`config.mk`:
```
export PLATFORM = asap7
export DESIGN_NAME = tsen_multi_ctrl
export DESIGN_NICKNAME = d
export VERILOG_FILES = /design/src/rtl/tsen_multi_ctrl.sv
export SDC_FILE = /design/constraint.sdc
export NUM_CORES = 1
export LEC_CHECK = 0
export BUFFER_PORTS_ARGS = -buffer_cell BUFx4_ASAP7_75t_R
export CELL_PAD_IN_SITES_DETAIL_PLACEMENT = 2
export CELL_PAD_IN_SITES_GLOBAL_PLACEMENT = 2
export CORE_ASPECT_RATIO = 1.4
export CORE_MARGIN = 1
export CORE_UTILIZATION = 40
export CORNER = BC
export DETAILED_ROUTE_END_ITERATION = 8
export PLACE_DENSITY_LB_ADDON = 0.1
export REMOVE_ABC_BUFFERS = 1
export SLEW_MARGIN = 20
export SYNTH_ARGS = -nofsm -noshare
export SYNTH_HDL_FRONTEND = slang
export SYNTH_SLANG_ARGS = --single-unit
```
`constraint.sdc`:
```
# times in ps, capacitances in fF
create_clock -name clk_i -period 310 [get_ports clk_i]
set_clock_uncertainty 5 [all_clocks]
set_input_delay 0 -clock clk_i [delete_from_list [all_inputs] [get_ports clk_i]]
set_output_delay 0 -clock clk_i [all_outputs]
set_load 10 [all_outputs]
```
`src/rtl/tsen_multi_ctrl.sv`:
```
// tsen_multi_ctrl: round-robin multi-channel oscillator-count temperature sensor controller
module tsen_multi_ctrl #(
  parameter int NUM_CH      = 4,
  parameter int CNT_W       = 16,
  parameter int WIN_W       = 16,
  parameter int SYNC_STAGES = 2
) (
  input  logic              clk_i,
  input  logic              rst_i,
  input  logic              re_i,
  input  logic              we_i,
  input  logic [11:0]       addr_i,
  input  logic [31:0]       wdata_i,
  input  logic [3:0]        be_i,
  output logic [31:0]       rdata_o,
  output logic              error_o,
  input  logic [NUM_CH-1:0] osc_i,
  output logic              irq_o
);
  localparam int CW = NUM_CH > 1 ? $clog2(NUM_CH) : 1;
  typedef enum logic [2:0] {IDLE, ARM, COUNT, STORE, NEXT} state_e;
  state_e state_q, state_d;
  logic en_q, en_d, start_q, start_d, cont_q, cont_d, irq_en_q, irq_en_d;
  logic [WIN_W-1:0] window_q, window_d, win_cnt_q, win_cnt_d;
  logic [NUM_CH-1:0] mask_q, mask_d, done_q, done_d, alarm_q, alarm_d, prev_q, prev_d, pulse;
  logic [CNT_W-1:0] thresh_q, thresh_d, cnt_q, cnt_d;
  logic [NUM_CH-1:0][CNT_W-1:0] result_q, result_d;
  logic [CW-1:0] ch_q, ch_d, lo_ch, nx_ch;
  logic [SYNC_STAGES-1:0][NUM_CH-1:0] sync_q, sync_d;
  logic [31:0] rdata_q, rdata_d, rd_val, bm, wv, ctrl_m, win_m, mask_m, thr_m;
  logic error_q, error_d, mapped, busy, nx_found, unused_ok;
  logic [9:0] widx;
  function automatic logic [31:0] merge(input logic [31:0] old_v, input logic [31:0] new_v, input logic [31:0] m);
    return (old_v & ~m) | (new_v & m);
  endfunction
  assign widx = addr_i[11:2];
  assign busy = state_q != IDLE;
  assign sync_d = {sync_q[SYNC_STAGES-2:0], osc_i};
  assign prev_d = sync_q[SYNC_STAGES-1];
  assign pulse = sync_q[SYNC_STAGES-1] & ~prev_q;
  assign unused_ok = ^{addr_i[1:0], ctrl_m, win_m, mask_m, thr_m, wv};
  assign rdata_o = rdata_q;
  assign error_o = error_q;
  assign irq_o = (|(done_q & mask_q) & irq_en_q) | |alarm_q;
  always_comb begin
    rd_val = '0;
    mapped = 1'b1;
    case (widx)
      10'h000: rd_val[3:0] = {irq_en_q, cont_q, 1'b0, en_q};
      10'h001: rd_val[WIN_W-1:0] = window_q;
      10'h002: rd_val[NUM_CH-1:0] = mask_q;
      10'h003: rd_val = {20'd0, 4'(ch_q), 7'd0, busy};
      10'h004: rd_val[NUM_CH-1:0] = done_q;
      10'h005: rd_val[NUM_CH-1:0] = alarm_q;
      10'h006: rd_val[CNT_W-1:0] = thresh_q;
      default: begin
        mapped = 1'b0;
        for (int n = 0; n < NUM_CH; n++)
          if (widx == 10'(16 + n)) begin
            rd_val[CNT_W-1:0] = result_q[n];
            mapped = 1'b1;
          end
      end
    endcase
    rdata_d = re_i && mapped ? rd_val : '0;
    error_d = (re_i | we_i) & ~mapped;
  end
  always_comb begin
    lo_ch = '0;
    nx_ch = '0;
    nx_found = 1'b0;
    for (int i = NUM_CH - 1; i >= 0; i--) begin
      if (mask_q[i]) lo_ch = CW'(i);
      if (mask_q[i] && i > int'(ch_q)) begin
        nx_ch = CW'(i);
        nx_found = 1'b1;
      end
    end
  end
  always_comb begin
    bm = {{8{be_i[3]}}, {8{be_i[2]}}, {8{be_i[1]}}, {8{be_i[0]}}};
    wv = wdata_i & bm;
    ctrl_m = merge({28'd0, irq_en_q, cont_q, 1'b0, en_q}, wdata_i, bm);
    win_m = merge(32'(window_q), wdata_i, bm);
    mask_m = merge(32'(mask_q), wdata_i, bm);
    thr_m = merge(32'(thresh_q), wdata_i, bm);
    {irq_en_d, cont_d, start_d, en_d} = (we_i && widx == 10'h0) ? ctrl_m[3:0] : {irq_en_q, cont_q, 1'b0, en_q};
    window_d = (we_i && widx == 10'h1) ? (win_m[WIN_W-1:0] == '0 ? WIN_W'(1) : win_m[WIN_W-1:0]) : window_q;
    mask_d = (we_i && widx == 10'h2) ? mask_m[NUM_CH-1:0] : mask_q;
    done_d = (we_i && widx == 10'h4) ? done_q & ~wv[NUM_CH-1:0] : done_q;
    alarm_d = (we_i && widx == 10'h5) ? alarm_q & ~wv[NUM_CH-1:0] : alarm_q;
    thresh_d = (we_i && widx == 10'h6) ? thr_m[CNT_W-1:0] : thresh_q;
    state_d = state_q;
    ch_d = ch_q;
    cnt_d = cnt_q;
    win_cnt_d = win_cnt_q;
    result_d = result_q;
    // Dropping en abandons the in-flight channel without storing anything.
    if (busy && !en_q) state_d = IDLE;
    else
      case (state_q)
        IDLE: if (start_q && en_q && mask_q != '0) begin
          state_d = ARM;
          ch_d = lo_ch;
        end
        ARM: begin
          cnt_d = '0;
          win_cnt_d = window_q;
          state_d = COUNT;
        end
        COUNT: begin
          cnt_d = (pulse[ch_q] && cnt_q != '1) ? cnt_q + 1'b1 : cnt_q;
          win_cnt_d = win_cnt_q - 1'b1;
          state_d = win_cnt_q == WIN_W'(1) ? STORE : COUNT;
        end
        STORE: begin
          result_d[ch_q] = cnt_q;
          done_d[ch_q] = 1'b1;
          alarm_d[ch_q] = alarm_d[ch_q] | (cnt_q > thresh_q);
          state_d = NEXT;
        end
        NEXT: begin
          state_d = (nx_found || (cont_q && mask_q != '0)) ? ARM : IDLE;
          ch_d = nx_found ? nx_ch : lo_ch;
        end
        default: state_d = IDLE;
      endcase
  end
  always_ff @(posedge clk_i) begin
    if (rst_i) begin
      state_q <= IDLE;
      en_q <= 1'b0;
      start_q <= 1'b0;
      cont_q <= 1'b0;
      irq_en_q <= 1'b0;
      window_q <= WIN_W'(1);
      win_cnt_q <= '0;
      mask_q <= '0;
      done_q <= '0;
      alarm_q <= '0;
      prev_q <= '0;
      thresh_q <= '1;
      cnt_q <= '0;
      result_q <= '0;
      ch_q <= '0;
      sync_q <= '0;
      rdata_q <= '0;
      error_q <= 1'b0;
    end else begin
      state_q <= state_d;
      en_q <= en_d;
      start_q <= start_d;
      cont_q <= cont_d;
      irq_en_q <= irq_en_d;
      window_q <= window_d;
      win_cnt_q <= win_cnt_d;
      mask_q <= mask_d;
      done_q <= done_d;
      alarm_q <= alarm_d;
      prev_q <= prev_d;
      thresh_q <= thresh_d;
      cnt_q <= cnt_d;
      result_q <= result_d;
      ch_q <= ch_d;
      sync_q <= sync_d;
      rdata_q <= rdata_d;
      error_q <= error_d;
    end
  end
endmodule

```
==> results.toml, run 1 <==
[run_status]
status = "finished, final reports clean"

[routing]
drtAntennaViolNets = 0
drc = 0
route.m3.wl_um = 2030
wl_m4_um = 155
drt_iter0_markers = 235
vias = 10500
vias_per_cell = 7.58
wl_per_cell_um = 2.68
first_pass_iters = 4
wl_m2_um = 1470
wirelength_um = 3730

[placed_design]
place_ws_ps = 46.9
port_buffers = 53
numPlacedInstances = 1254
dpl.hpwl_um = 2520
gp_congestion = 0.549

[timing]
tns_ps = 0
worst_slew_pin_slew_ps = 117
fmax_mhz = 3840
setup_viol = 0
slew_headroom_pct = 63.5
hold_viol = 0
rsz0062_at_grt = "false"
period_minus_slack_ps = 261
fin_crit_sh_pct = 84.1
slew_viol_final = 0
setup_ws_ps = 49.3

[layout]
diodes = 0
final_nets = 1271
layout_commonest_cell = "DFFHQNx1"
drive_gt1_share_pct = 38.8
syn_to_final_growth_pct = 15.1
fin_cells = 1390
layout_common_cells = "DFFHQNx1, OA211x2, NAND2x1, BUFx2, INVx1"
fin_util_pct = 46.6

[pwr]
power_density_nw_per_um2 = 12600
leakagePower_nw = 109
vdd_drop_max_mv = 5.41

[floorplan]
dieArea_sq_um = 426
die_height_um = 24.0
die_x_um = 17.7
start_util_pct = 40.5
coreArea_sq_um = 342
rows = 81
ioPinCount = 90

[grt]
grt_pass1_vias = 10400
globalRoutem3Util_pct = 23.9
gr-max-usage-layer = "M3"
grt_pass1_wl_um = 5700
m2_usage_pct = 22.8
grt-ovfl-total = 0
grt_usage_pct = 10.6
grt.m4_usage_pct = 1.84
grt_max_degree = 47

[worst_setup_path]
arrival_ps = 311
timing.rr.start = "cnt_q[0]"
cp_cell_sequence = "OR3x1, OR5x1, OR3x1, AND5x1, OA211x2, AO21x1"
crit_top_cell = "OR3x1"
cp_slowest_cell = "DFFHQNx1"
crit_path_max_fanout = 9
rr_worst_depth = 6
rrSetupSlack_ps = 49
cp-startpoint = "cnt_q[0]"
critPathCaptureType = "flip-flop"
r2r_end = "cnt_q[4]"
cp_data_required_time_ps = 360
worst_setup_path_start_kind = "flip-flop"
slowest_delay_ps = 49
critPathKind = "flip-flop to flip-flop"

[cts]
clk_pin_slew_ps = 13
post-cts-setup-buffers = 0
clock_latency_ps = 63
htree_levels = 4
cts_buffer_depth = 2
cts_tree = "done"
cts.sinks = 178
cts_buffers = 17
cts_root_buffer = "BUFx8"

[run]
maxCapViolCount = 0

[logic_synthesis]
synth_flop_cell = "DFFHQNx1"
netlist_instances = 1097
synth_area_sq_um = 139
ys_seq_elements = 178
async_flop_share_pct = 0
ys.warnings.count = 1
avgSynthCellArea_sq_um = 0.126
seq_area_frac_synth_pct = 37.5
synth.distinct_cells = 36

[min_path]
holdPathEnd = "window_q[5]"
holdPathStages = 6
hp-start = "wdata_i[5]"
hold_path.class = "primary input to flip-flop"
==> logic make-up after synthesis <==
family / after synthesis / share of synthesized area [%]
flip-flops: 178 / 37.5
XOR/XNOR: 11 / 1.27
other: 1 / 0.0316
AO/OA/AOI/OAI: 335 / 27.9
AND/OR/NAND/NOR: 387 / 25.3
buffers and inverters: 185 / 8.05
==> cell usage after synthesis, types with 5 or more instances <==
master | number | share of area (%)
AND2x2 | 55 | 3.5
OR4x1 | 14 | 1.0
AO32x1 | 12 | 1.0
OR3x1 | 58 | 3.7
AO21x1 | 61 | 3.9
AND3x1 | 39 | 2.5
OAI22x1 | 21 | 2.2
AOI21x1 | 12 | 1.0
OA211x2 | 127 | 11
OR2x2 | 21 | 1.3
NOR2x1 | 43 | 2.7
XNOR2x2 | 10 | 1.2
INVx1 | 85 | 2.7
BUFx3 | 5 | 0.32
AND5x1 | 14 | 1.2
AO22x1 | 11 | 1.0
OAI21x1 | 26 | 2.2
AND4x1 | 14 | 1.0
NAND2x1 | 120 | 7.6
AO21x2 | 8 | 0.59
BUFx2 | 94 | 4.9
DFFHQNx1 | 178 | 37
AOI211x1 | 5 | 0.63
OA21x2 | 30 | 2.2
AO221x1 | 13 | 1.4
==> metrics by stage <==
| stage | power (mW) | hold WS (ps) | cell area, sq um |
|---|---|---|---|
| 5_1_grt | 2.04 | 1.70 | 160 |
| 4_1_cts | 2.01 | 0.0658 | 160 |
| 2_1_floorplan | 0.953 | -10.3 | 132 |
| 6_report | 2.00 | 2.25 | 160 |
| 3_3_place_gp | 0.995 | 14.6 | 145 |
| 3_5_place_dp | 0.996 | 14.7 | 145 |
==> routing by layer <==
layer | up-vias | part of all wire, %
M7 | - | 0
M6 | 0 | 0
M5 | 0 | 2.0
M4 | 62 | 4.2
M3 | 322 | 54
M2 | 6044 | 39
M1 | 4108 | -
==> power breakdown <==
group          switching [mW]  internal [mW]  total (mW)
combinational          0.0699         0.0523       0.122
clock                   0.393          0.617        1.01
sequential            0.00148          0.870       0.871
==> worst max path at each step <==
stage	to	depth (start not counted)	slack, ps
6_report	cnt_q[4]	6	49
5_1_grt	cnt_q[4]	6	38
4_1_cts	cnt_q[4]	6	48
3_5_place_dp	cnt_q[4]	6	47
3_3_place_gp	cnt_q[4]	6	48
2_1_floorplan	cnt_q[14]	5	24
==> worst max-delay path, delay by kind of cell (launching register included) <==
| kind | cells | cell delay [ps] |
|---|---|---|
| and+or+nand+nor | 4 | 145 |
| AOI/OAI and AO/OA | 2 | 55 |
| DFF | 1 | 49 |
==> layout make-up <==
class,count,area [sq um]
clock buffer,23,6.52
tie,16,0.700
timing repair buffer,184,15.6
inverter,85,3.73
sequential,178,51.9
fill,2260,183
clock inverter,9,0.816
tap,162,4.72
multi-input combinational,733,75.5
==> registers in the layout, indices dropped and copies added, names as in the netlist <==
| register | flops |
|---|---|
| alarm_q | 4 |
| ch_q | 2 |
| cnt_q | 16 |
| cont_q | 1 |
| done_q | 4 |
| en_q | 1 |
| error_o | 1 |
| irq_en_q | 1 |
| mask_q | 4 |
| prev_d | 4 |
| prev_q | 4 |
| rdata_o | 16 |
| result_q | 64 |
| start_q | 1 |
| state_q | 3 |
| sync_d | 4 |
| thresh_q | 16 |
| win_cnt_q | 16 |
| window_q | 16 |
==> repair_timing <==
| action | in CTS | in global routing |
|---|---|---|
| hold buffers | 104 | 0 |
| hold endpoints to repair | 74 | 0 |
| resized for setup | 0 | 0 |
(Power assumes the default switching activity.)
==> inputs of run 2 (changes only) <==
CORE_UTILIZATION = 36   (was 40)
clock period = 210 ps   (was 310 ps; I/O delays follow)
==> run 2 against run 1 <==
  * The run now ends with setup timing unresolved
  * Combinational power increased by 57%
  * Non-clock buffer count grew 143
  * Worst setup slack got worse by 62 ps
  * Worst hold slack gained 1.8 ps
  * Wire length grew 14%
  * Largest power group unchanged
==> results.toml, run 2 (synthesized netlist as in run 1, its figures left out) <==
[timing]
fin_crit_sh_pct = 106
worst_slew_pin_slew_ps = 83.6
setup_ws_ps = -12.3
hold_viol = 0
slew_viol_final = 0
slew_headroom_pct = 73.9
setup_viol = 67
rsz0062_at_grt = "true"
tns_ps = -277
period_minus_slack_ps = 222
fmax_mhz = 4500

[placed_design]
port_buffers = 53
gp_congestion = 0.570
dpl.hpwl_um = 2870

[worst_setup_path]
cp_data_required_time_ps = 256
crit_path_max_fanout = 9
arrival_ps = 268
cp_cell_sequence = "OR3x1, OR5x1, NOR3x1, AO211x2, BUFx6f, OA211x2, OA21x2"
critPathKind = "flip-flop to flip-flop"
worst_setup_path_start_kind = "flip-flop"
slowest_delay_ps = 42
critPathCaptureType = "flip-flop"
cp_slowest_cell = "OR5x1"

[floorplan]
dieArea_sq_um = 469
die_x_um = 18.6
rows = 85
coreArea_sq_um = 379
start_util_pct = 36.5
die_height_um = 25.2
ioPinCount = 90

[layout]
fin_util_pct = 47.0
diodes = 0
layout_commonest_cell = "DFFHQNx1"
drive_gt1_share_pct = 47.9
largest_reg_flops = 64
layout_common_cells = "DFFHQNx1, BUFx3, OA211x2, BUFx2, NAND2x1"
multiInputGateArea_sq_um = 77.6
final_nets = 1414
regMostFlops = "result_q"
layout.area.seq_sq_um = 51.9
syn_to_final_growth_pct = 28.7
num-fill-cells = 2430

[cts]
clk_pin_slew_ps = 13
cts.sinks = 178
cts_buffer_depth = 2
htree_levels = 4
cts_root_buffer = "BUFx8"
cts_tree = "done"
clock_latency_ps = 62
cts_buffers = 17

[grt]
grt-ovfl-total = 0
grt_pass1_vias = 10800
grt_max_degree = 47
grt_pass1_wl_um = 6080
grt_usage_pct = 10.5

[routing]
vias = 11500
wl_per_cell_um = 2.74
wl_m4_um = 194
drt_iter0_markers = 198
first_pass_iters = 4
route.m3.wl_um = 2320
drtAntennaViolNets = 0
drc = 0
wirelength_um = 4230
vias_per_cell = 7.46
wl_m2_um = 1640

[run]
maxCapViolCount = 0

[run_status]
violations = "setup timing"
status = "finished with violations"

[pwr]
power_density_nw_per_um2 = 17600
power.total_mw = 3.14
leakagePower_nw = 137
vdd_drop_max_mv = 11.4

[min_path]
hold_path.class = "primary input to flip-flop"
==> run 2: changes by cell type in the layout (fill, tap and decap cells not counted), sizes merged <==
cell     before  now
CKINVDC       0    3
INV          94   90
BUF         207  351
==> run 2: report_power, final <==
part / switching [mW] / leakage [nW] / internal (mW)
Clock: 0.614 / 8.15 / 1.05
Sequential: 0.00197 / 28.6 / 1.28
Combinational: 0.107 / 99.7 / 0.0849
Total: 0.723 / 137 / 2.42
==> run 2: critical path, delay by kind of cell (launching register included) <==
kind | cells | cell delay, ps
AND/OR/NAND/NOR | 3 | 84
AO/OA/AOI/OAI | 3 | 60
buffers and inverters | 1 | 16
flip-flops | 1 | 40
==> run 2: timing repair <==
action | 4_1_cts | 5_1_grt
setup buffers | 12 | 16
endpoints found under the hold margin | 84 | 0
gates cloned | 1 | 12
endpoints found under the setup margin | 48 | 79
resized for setup | 20 | 58
hold buffers | 103 | 0
pin swaps | 11 | 31
==> run 2: path summary, 6_finish.rpt <==
check             start           to  slack, ps  cells after the start
max            cnt_q[5]    cnt_q[13]        -12                      7
min          wdata_i[5]  window_q[5]          4                      6
max reg2reg    cnt_q[5]    cnt_q[13]        -12                      7
min reg2reg   sync_d[5]    prev_d[1]         25                      1
==> run 2: metrics by stage <==
stage | worst slack, ps | cells | hold WS [ps] | cell area [sq um]
floorplan | -75.8 | 1012 | -10.3 | 132
global placement | -16.7 | 1371 | 14.6 | 155
detailed placement | -17.5 | 1371 | 14.7 | 155
CTS | -11.9 | 1519 | 0.203 | 174
global route | -18.3 | 1541 | 1.80 | 178
finish | -12.3 | 1541 | 4.01 | 178
==> run 2: area by class of cell <==
cell class	count	share of cell area [%]
Multi-Input combinational cell	733	43.5
Sequential cell	178	29.1
Timing Repair Buffer	327	17.1
Clock buffer	24	4.15
Tap cell	170	2.78
Inverter	85	2.10
Clock inverter	8	0.826
Tie cell	16	0.393
==> run 2: metal layers <==
metal  track usage [%]  share of wire, %  vias to the layer above
M7                   0                 0                        -
M6                   0                 0                        0
M5                2.28               1.9                        0
M4                1.88               4.6                       70
M3                23.4                55                      438
M2                23.0                39                     6593
M1                   -                 -                     4393
==> inputs of run 3 (changes only) <==
ABC_AREA = 1   (was unset)
==> run 3 against run 2 <==
  * The run still ends with setup timing unresolved
  * Via count decreased by 0.47%
  * First-iteration DRC count shrank 19%
  * Design area grew 1.5%
  * Wire length is 4.0% higher
  * Synthesized cell count increased by 7.1%
  * Combinational power up 6%
  * Clock power decreased by 10%
  * Global-route usage rose by 0.71 points
  * Register-to-register slack better by 10 ps
  * Cell count rose by 6.1%
  * Critical path depth is 4 higher
  * Synthesized area grew 3.5%
==> results.toml, run 3 <==
[cts]
clk_pin_slew_ps = 14
cts_buffer_depth = 2
cts_buffers = 17
cts_tree = "done"
cts.sinks = 178
clock_latency_ps = 63
cts_root_buffer = "BUFx8"
htree_levels = 4

[placed_design]
port_buffers = 53
dpl.hpwl_um = 3180
gp_congestion = 0.578
placed_area_sq_um = 160
numPlacedInstances = 1464

[logic_synthesis]
seq_area_frac_synth_pct = 36.2
synth_commonest_cells = "INVx1, DFFHQNx1, OA21x2"
synth_area_sq_um = 143
synth_comb_area_leader = "compound AO/OA/AOI/OAI gates"
synth_fa_ha_area_share_pct = 0.366
synth.distinct_cells = 40
netlist_instances = 1175
yosysTopAreaCell = "DFFHQNx1"
async_flop_share_pct = 0
post_synth_and_or_nand_nor_area_fraction_pct = 21.2
synth-compound-area-share_pct = 32.1
ys_top_cells_by_area = "DFFHQNx1, OA21x2, AOI21x1, NOR2x1, INVx1"
synth_top_area_share_pct = 36.2
ys_seq_elements = 178
avgSynthCellArea_sq_um = 0.122
yosysMostFrequentCell = "INVx1"
synthXorXnorAreaFrac_pct = 0.783
ys.warnings.count = 1
synth_flop_cell = "DFFHQNx1"

[min_path]
holdPathStages = 6
hold_path.class = "primary input to flip-flop"

[timing]
hold_viol = 0
setup_ws_ps = -2.31
rsz0062_at_grt = "true"
setup_viol = 5
tns_ps = -7.59
worst_slew_pin_slew_ps = 110
period_minus_slack_ps = 212
fmax_mhz = 4710
slew_headroom_pct = 65.6
whs_ps = 2.34
fin_crit_sh_pct = 101
slew_viol_final = 0

[pwr]
vdd_drop_max_mv = 8.45
leakagePower_nw = 130
power_density_nw_per_um2 = 16400

[floorplan]
coreArea_sq_um = 394
dieArea_sq_um = 483
die_x_um = 18.9
ioPinCount = 90
start_util_pct = 36.3
rows = 87
die_height_um = 25.6

[layout]
num-fill-cells = 2571
final_nets = 1504
drive_gt1_share_pct = 39.2
regMostFlops = "result_q"
syn_to_final_growth_pct = 26.3
diodes = 0
layout_common_cells = "DFFHQNx1, INVx1, OA21x2, BUFx3, BUFx2"
fin_util_pct = 45.9
fin_cells = 1635
post-route-cell-area_sq_um = 181
largest_reg_flops = 64
layout_commonest_cell = "DFFHQNx1"

[run_status]
status = "finished with violations"
violations = "setup timing"

[routing]
vias_per_cell = 7.00
wirelength_um = 4400
drt_iter0_markers = 161
drc = 0
wl_per_cell_um = 2.69
first_pass_iters = 4
drtAntennaViolNets = 0
vias = 11400

[worst_setup_path]
critPathKind = "flip-flop to flip-flop"
crit_top_cell = "NOR2x2"
arrival_ps = 264
slowest_delay_ps = 43
cp_cell_sequence = "NOR2x1, BUFx3, NAND2x2, NOR3x2, NAND3x2, NOR2x2, NAND3x1, AOI21x1, BUFx6f, OAI21x1, NOR2x2"
cp_slowest_cell = "DFFHQNx1"
rr_worst_depth = 11
critPathCaptureType = "flip-flop"
crit_path_max_fanout = 9
worst_setup_path_start_kind = "flip-flop"
cp_data_required_time_ps = 262

[grt]
grt_pass1_vias = 11300
grt_usage_pct = 11.2
grt_pass1_wl_um = 6570
grt-ovfl-total = 0
grt_max_degree = 46

[run]
maxCapViolCount = 0
## run 3: cell count changes after synthesis, moves of 56 or more
cell / previous run / this run
AOI21x1: 12 / 84
OR3x1: 58 / 2
OA21x2: 30 / 133
INVx1: 85 / 179
OA211x2: 127 / 7
NOR2x1: 43 / 100
## run 3: power by group
group / internal (mW) / leakage, nW / switching (mW)
clock: 0.800 / 6.98 / 0.688
sequential: 1.28 / 28.7 / 0.00211
combinational: 0.0908 / 94.0 / 0.112
## run 3: critical path: cells and delay by family, from the launching register on
kind	cells	cell delay [ps]
simple gates	7	90
flops	1	43
buf+inv	2	37
compound gates	2	28
## run 3: repair_timing
action	4_1_cts	5_1_grt
pin swaps	12	15
hold buffers	110	0
setup buffers	8	20
endpoints found under the setup margin	17	43
endpoints found under the hold margin	102	0
gates cloned	0	1
gates resized for setup	12	19
## run 3: worst paths after layout
| check | startpoint | end | slack [ps] |
|---|---|---|---|
| min reg2reg | sync_d[7] | prev_d[3] | 27 |
| max | cnt_q[3] | cnt_q[4] | -2 |
| max reg2reg | cnt_q[3] | cnt_q[4] | -2 |
| min | re_i | rdata_o[0] | 2 |
## run 3: cell families after synthesis
group | after synthesis
AO/OA/AOI/OAI | 412
XOR/XNOR | 7
adder cells (fa/ha/maj) | 4
buffers and inverters | 252
flip-flops | 178
other | 1
AND/OR/NAND/NOR | 321
## run 3: area by class of cell
cell class              instances  area (sq um)  area share (%)
inverters                     184          8.25            4.56
repair buffers                307          27.5            15.2
clock buffers                  17          5.31            2.93
tie cells                      16         0.700           0.387
multi-input cells             744          78.6            43.4
flip-flops and latches        178          51.9            28.7
well taps                     174          5.07            2.80
clock inverters                15          3.70            2.05
## run 3: stage by stage
step / power [mW] / setup slack [ps]
3_3_place_gp: 1.49 / -3.12
5_1_grt: 3.03 / -11.0
4_1_cts: 2.99 / -5.74
2_1_floorplan: 1.43 / -102
6_report: 2.98 / -2.31
3_5_place_dp: 1.49 / -5.02
## run 3: layer usage
metal / track usage (%) / vias up / wire (um)
M7: 0 / - / 0
M6: 0 / 0 / 0
M5: 1.95 / 0 / 56
M4: 2.11 / 46 / 228
M3: 25.9 / 403 / 2400
M2: 23.8 / 6550 / 1710
M1: - / 4441 / -
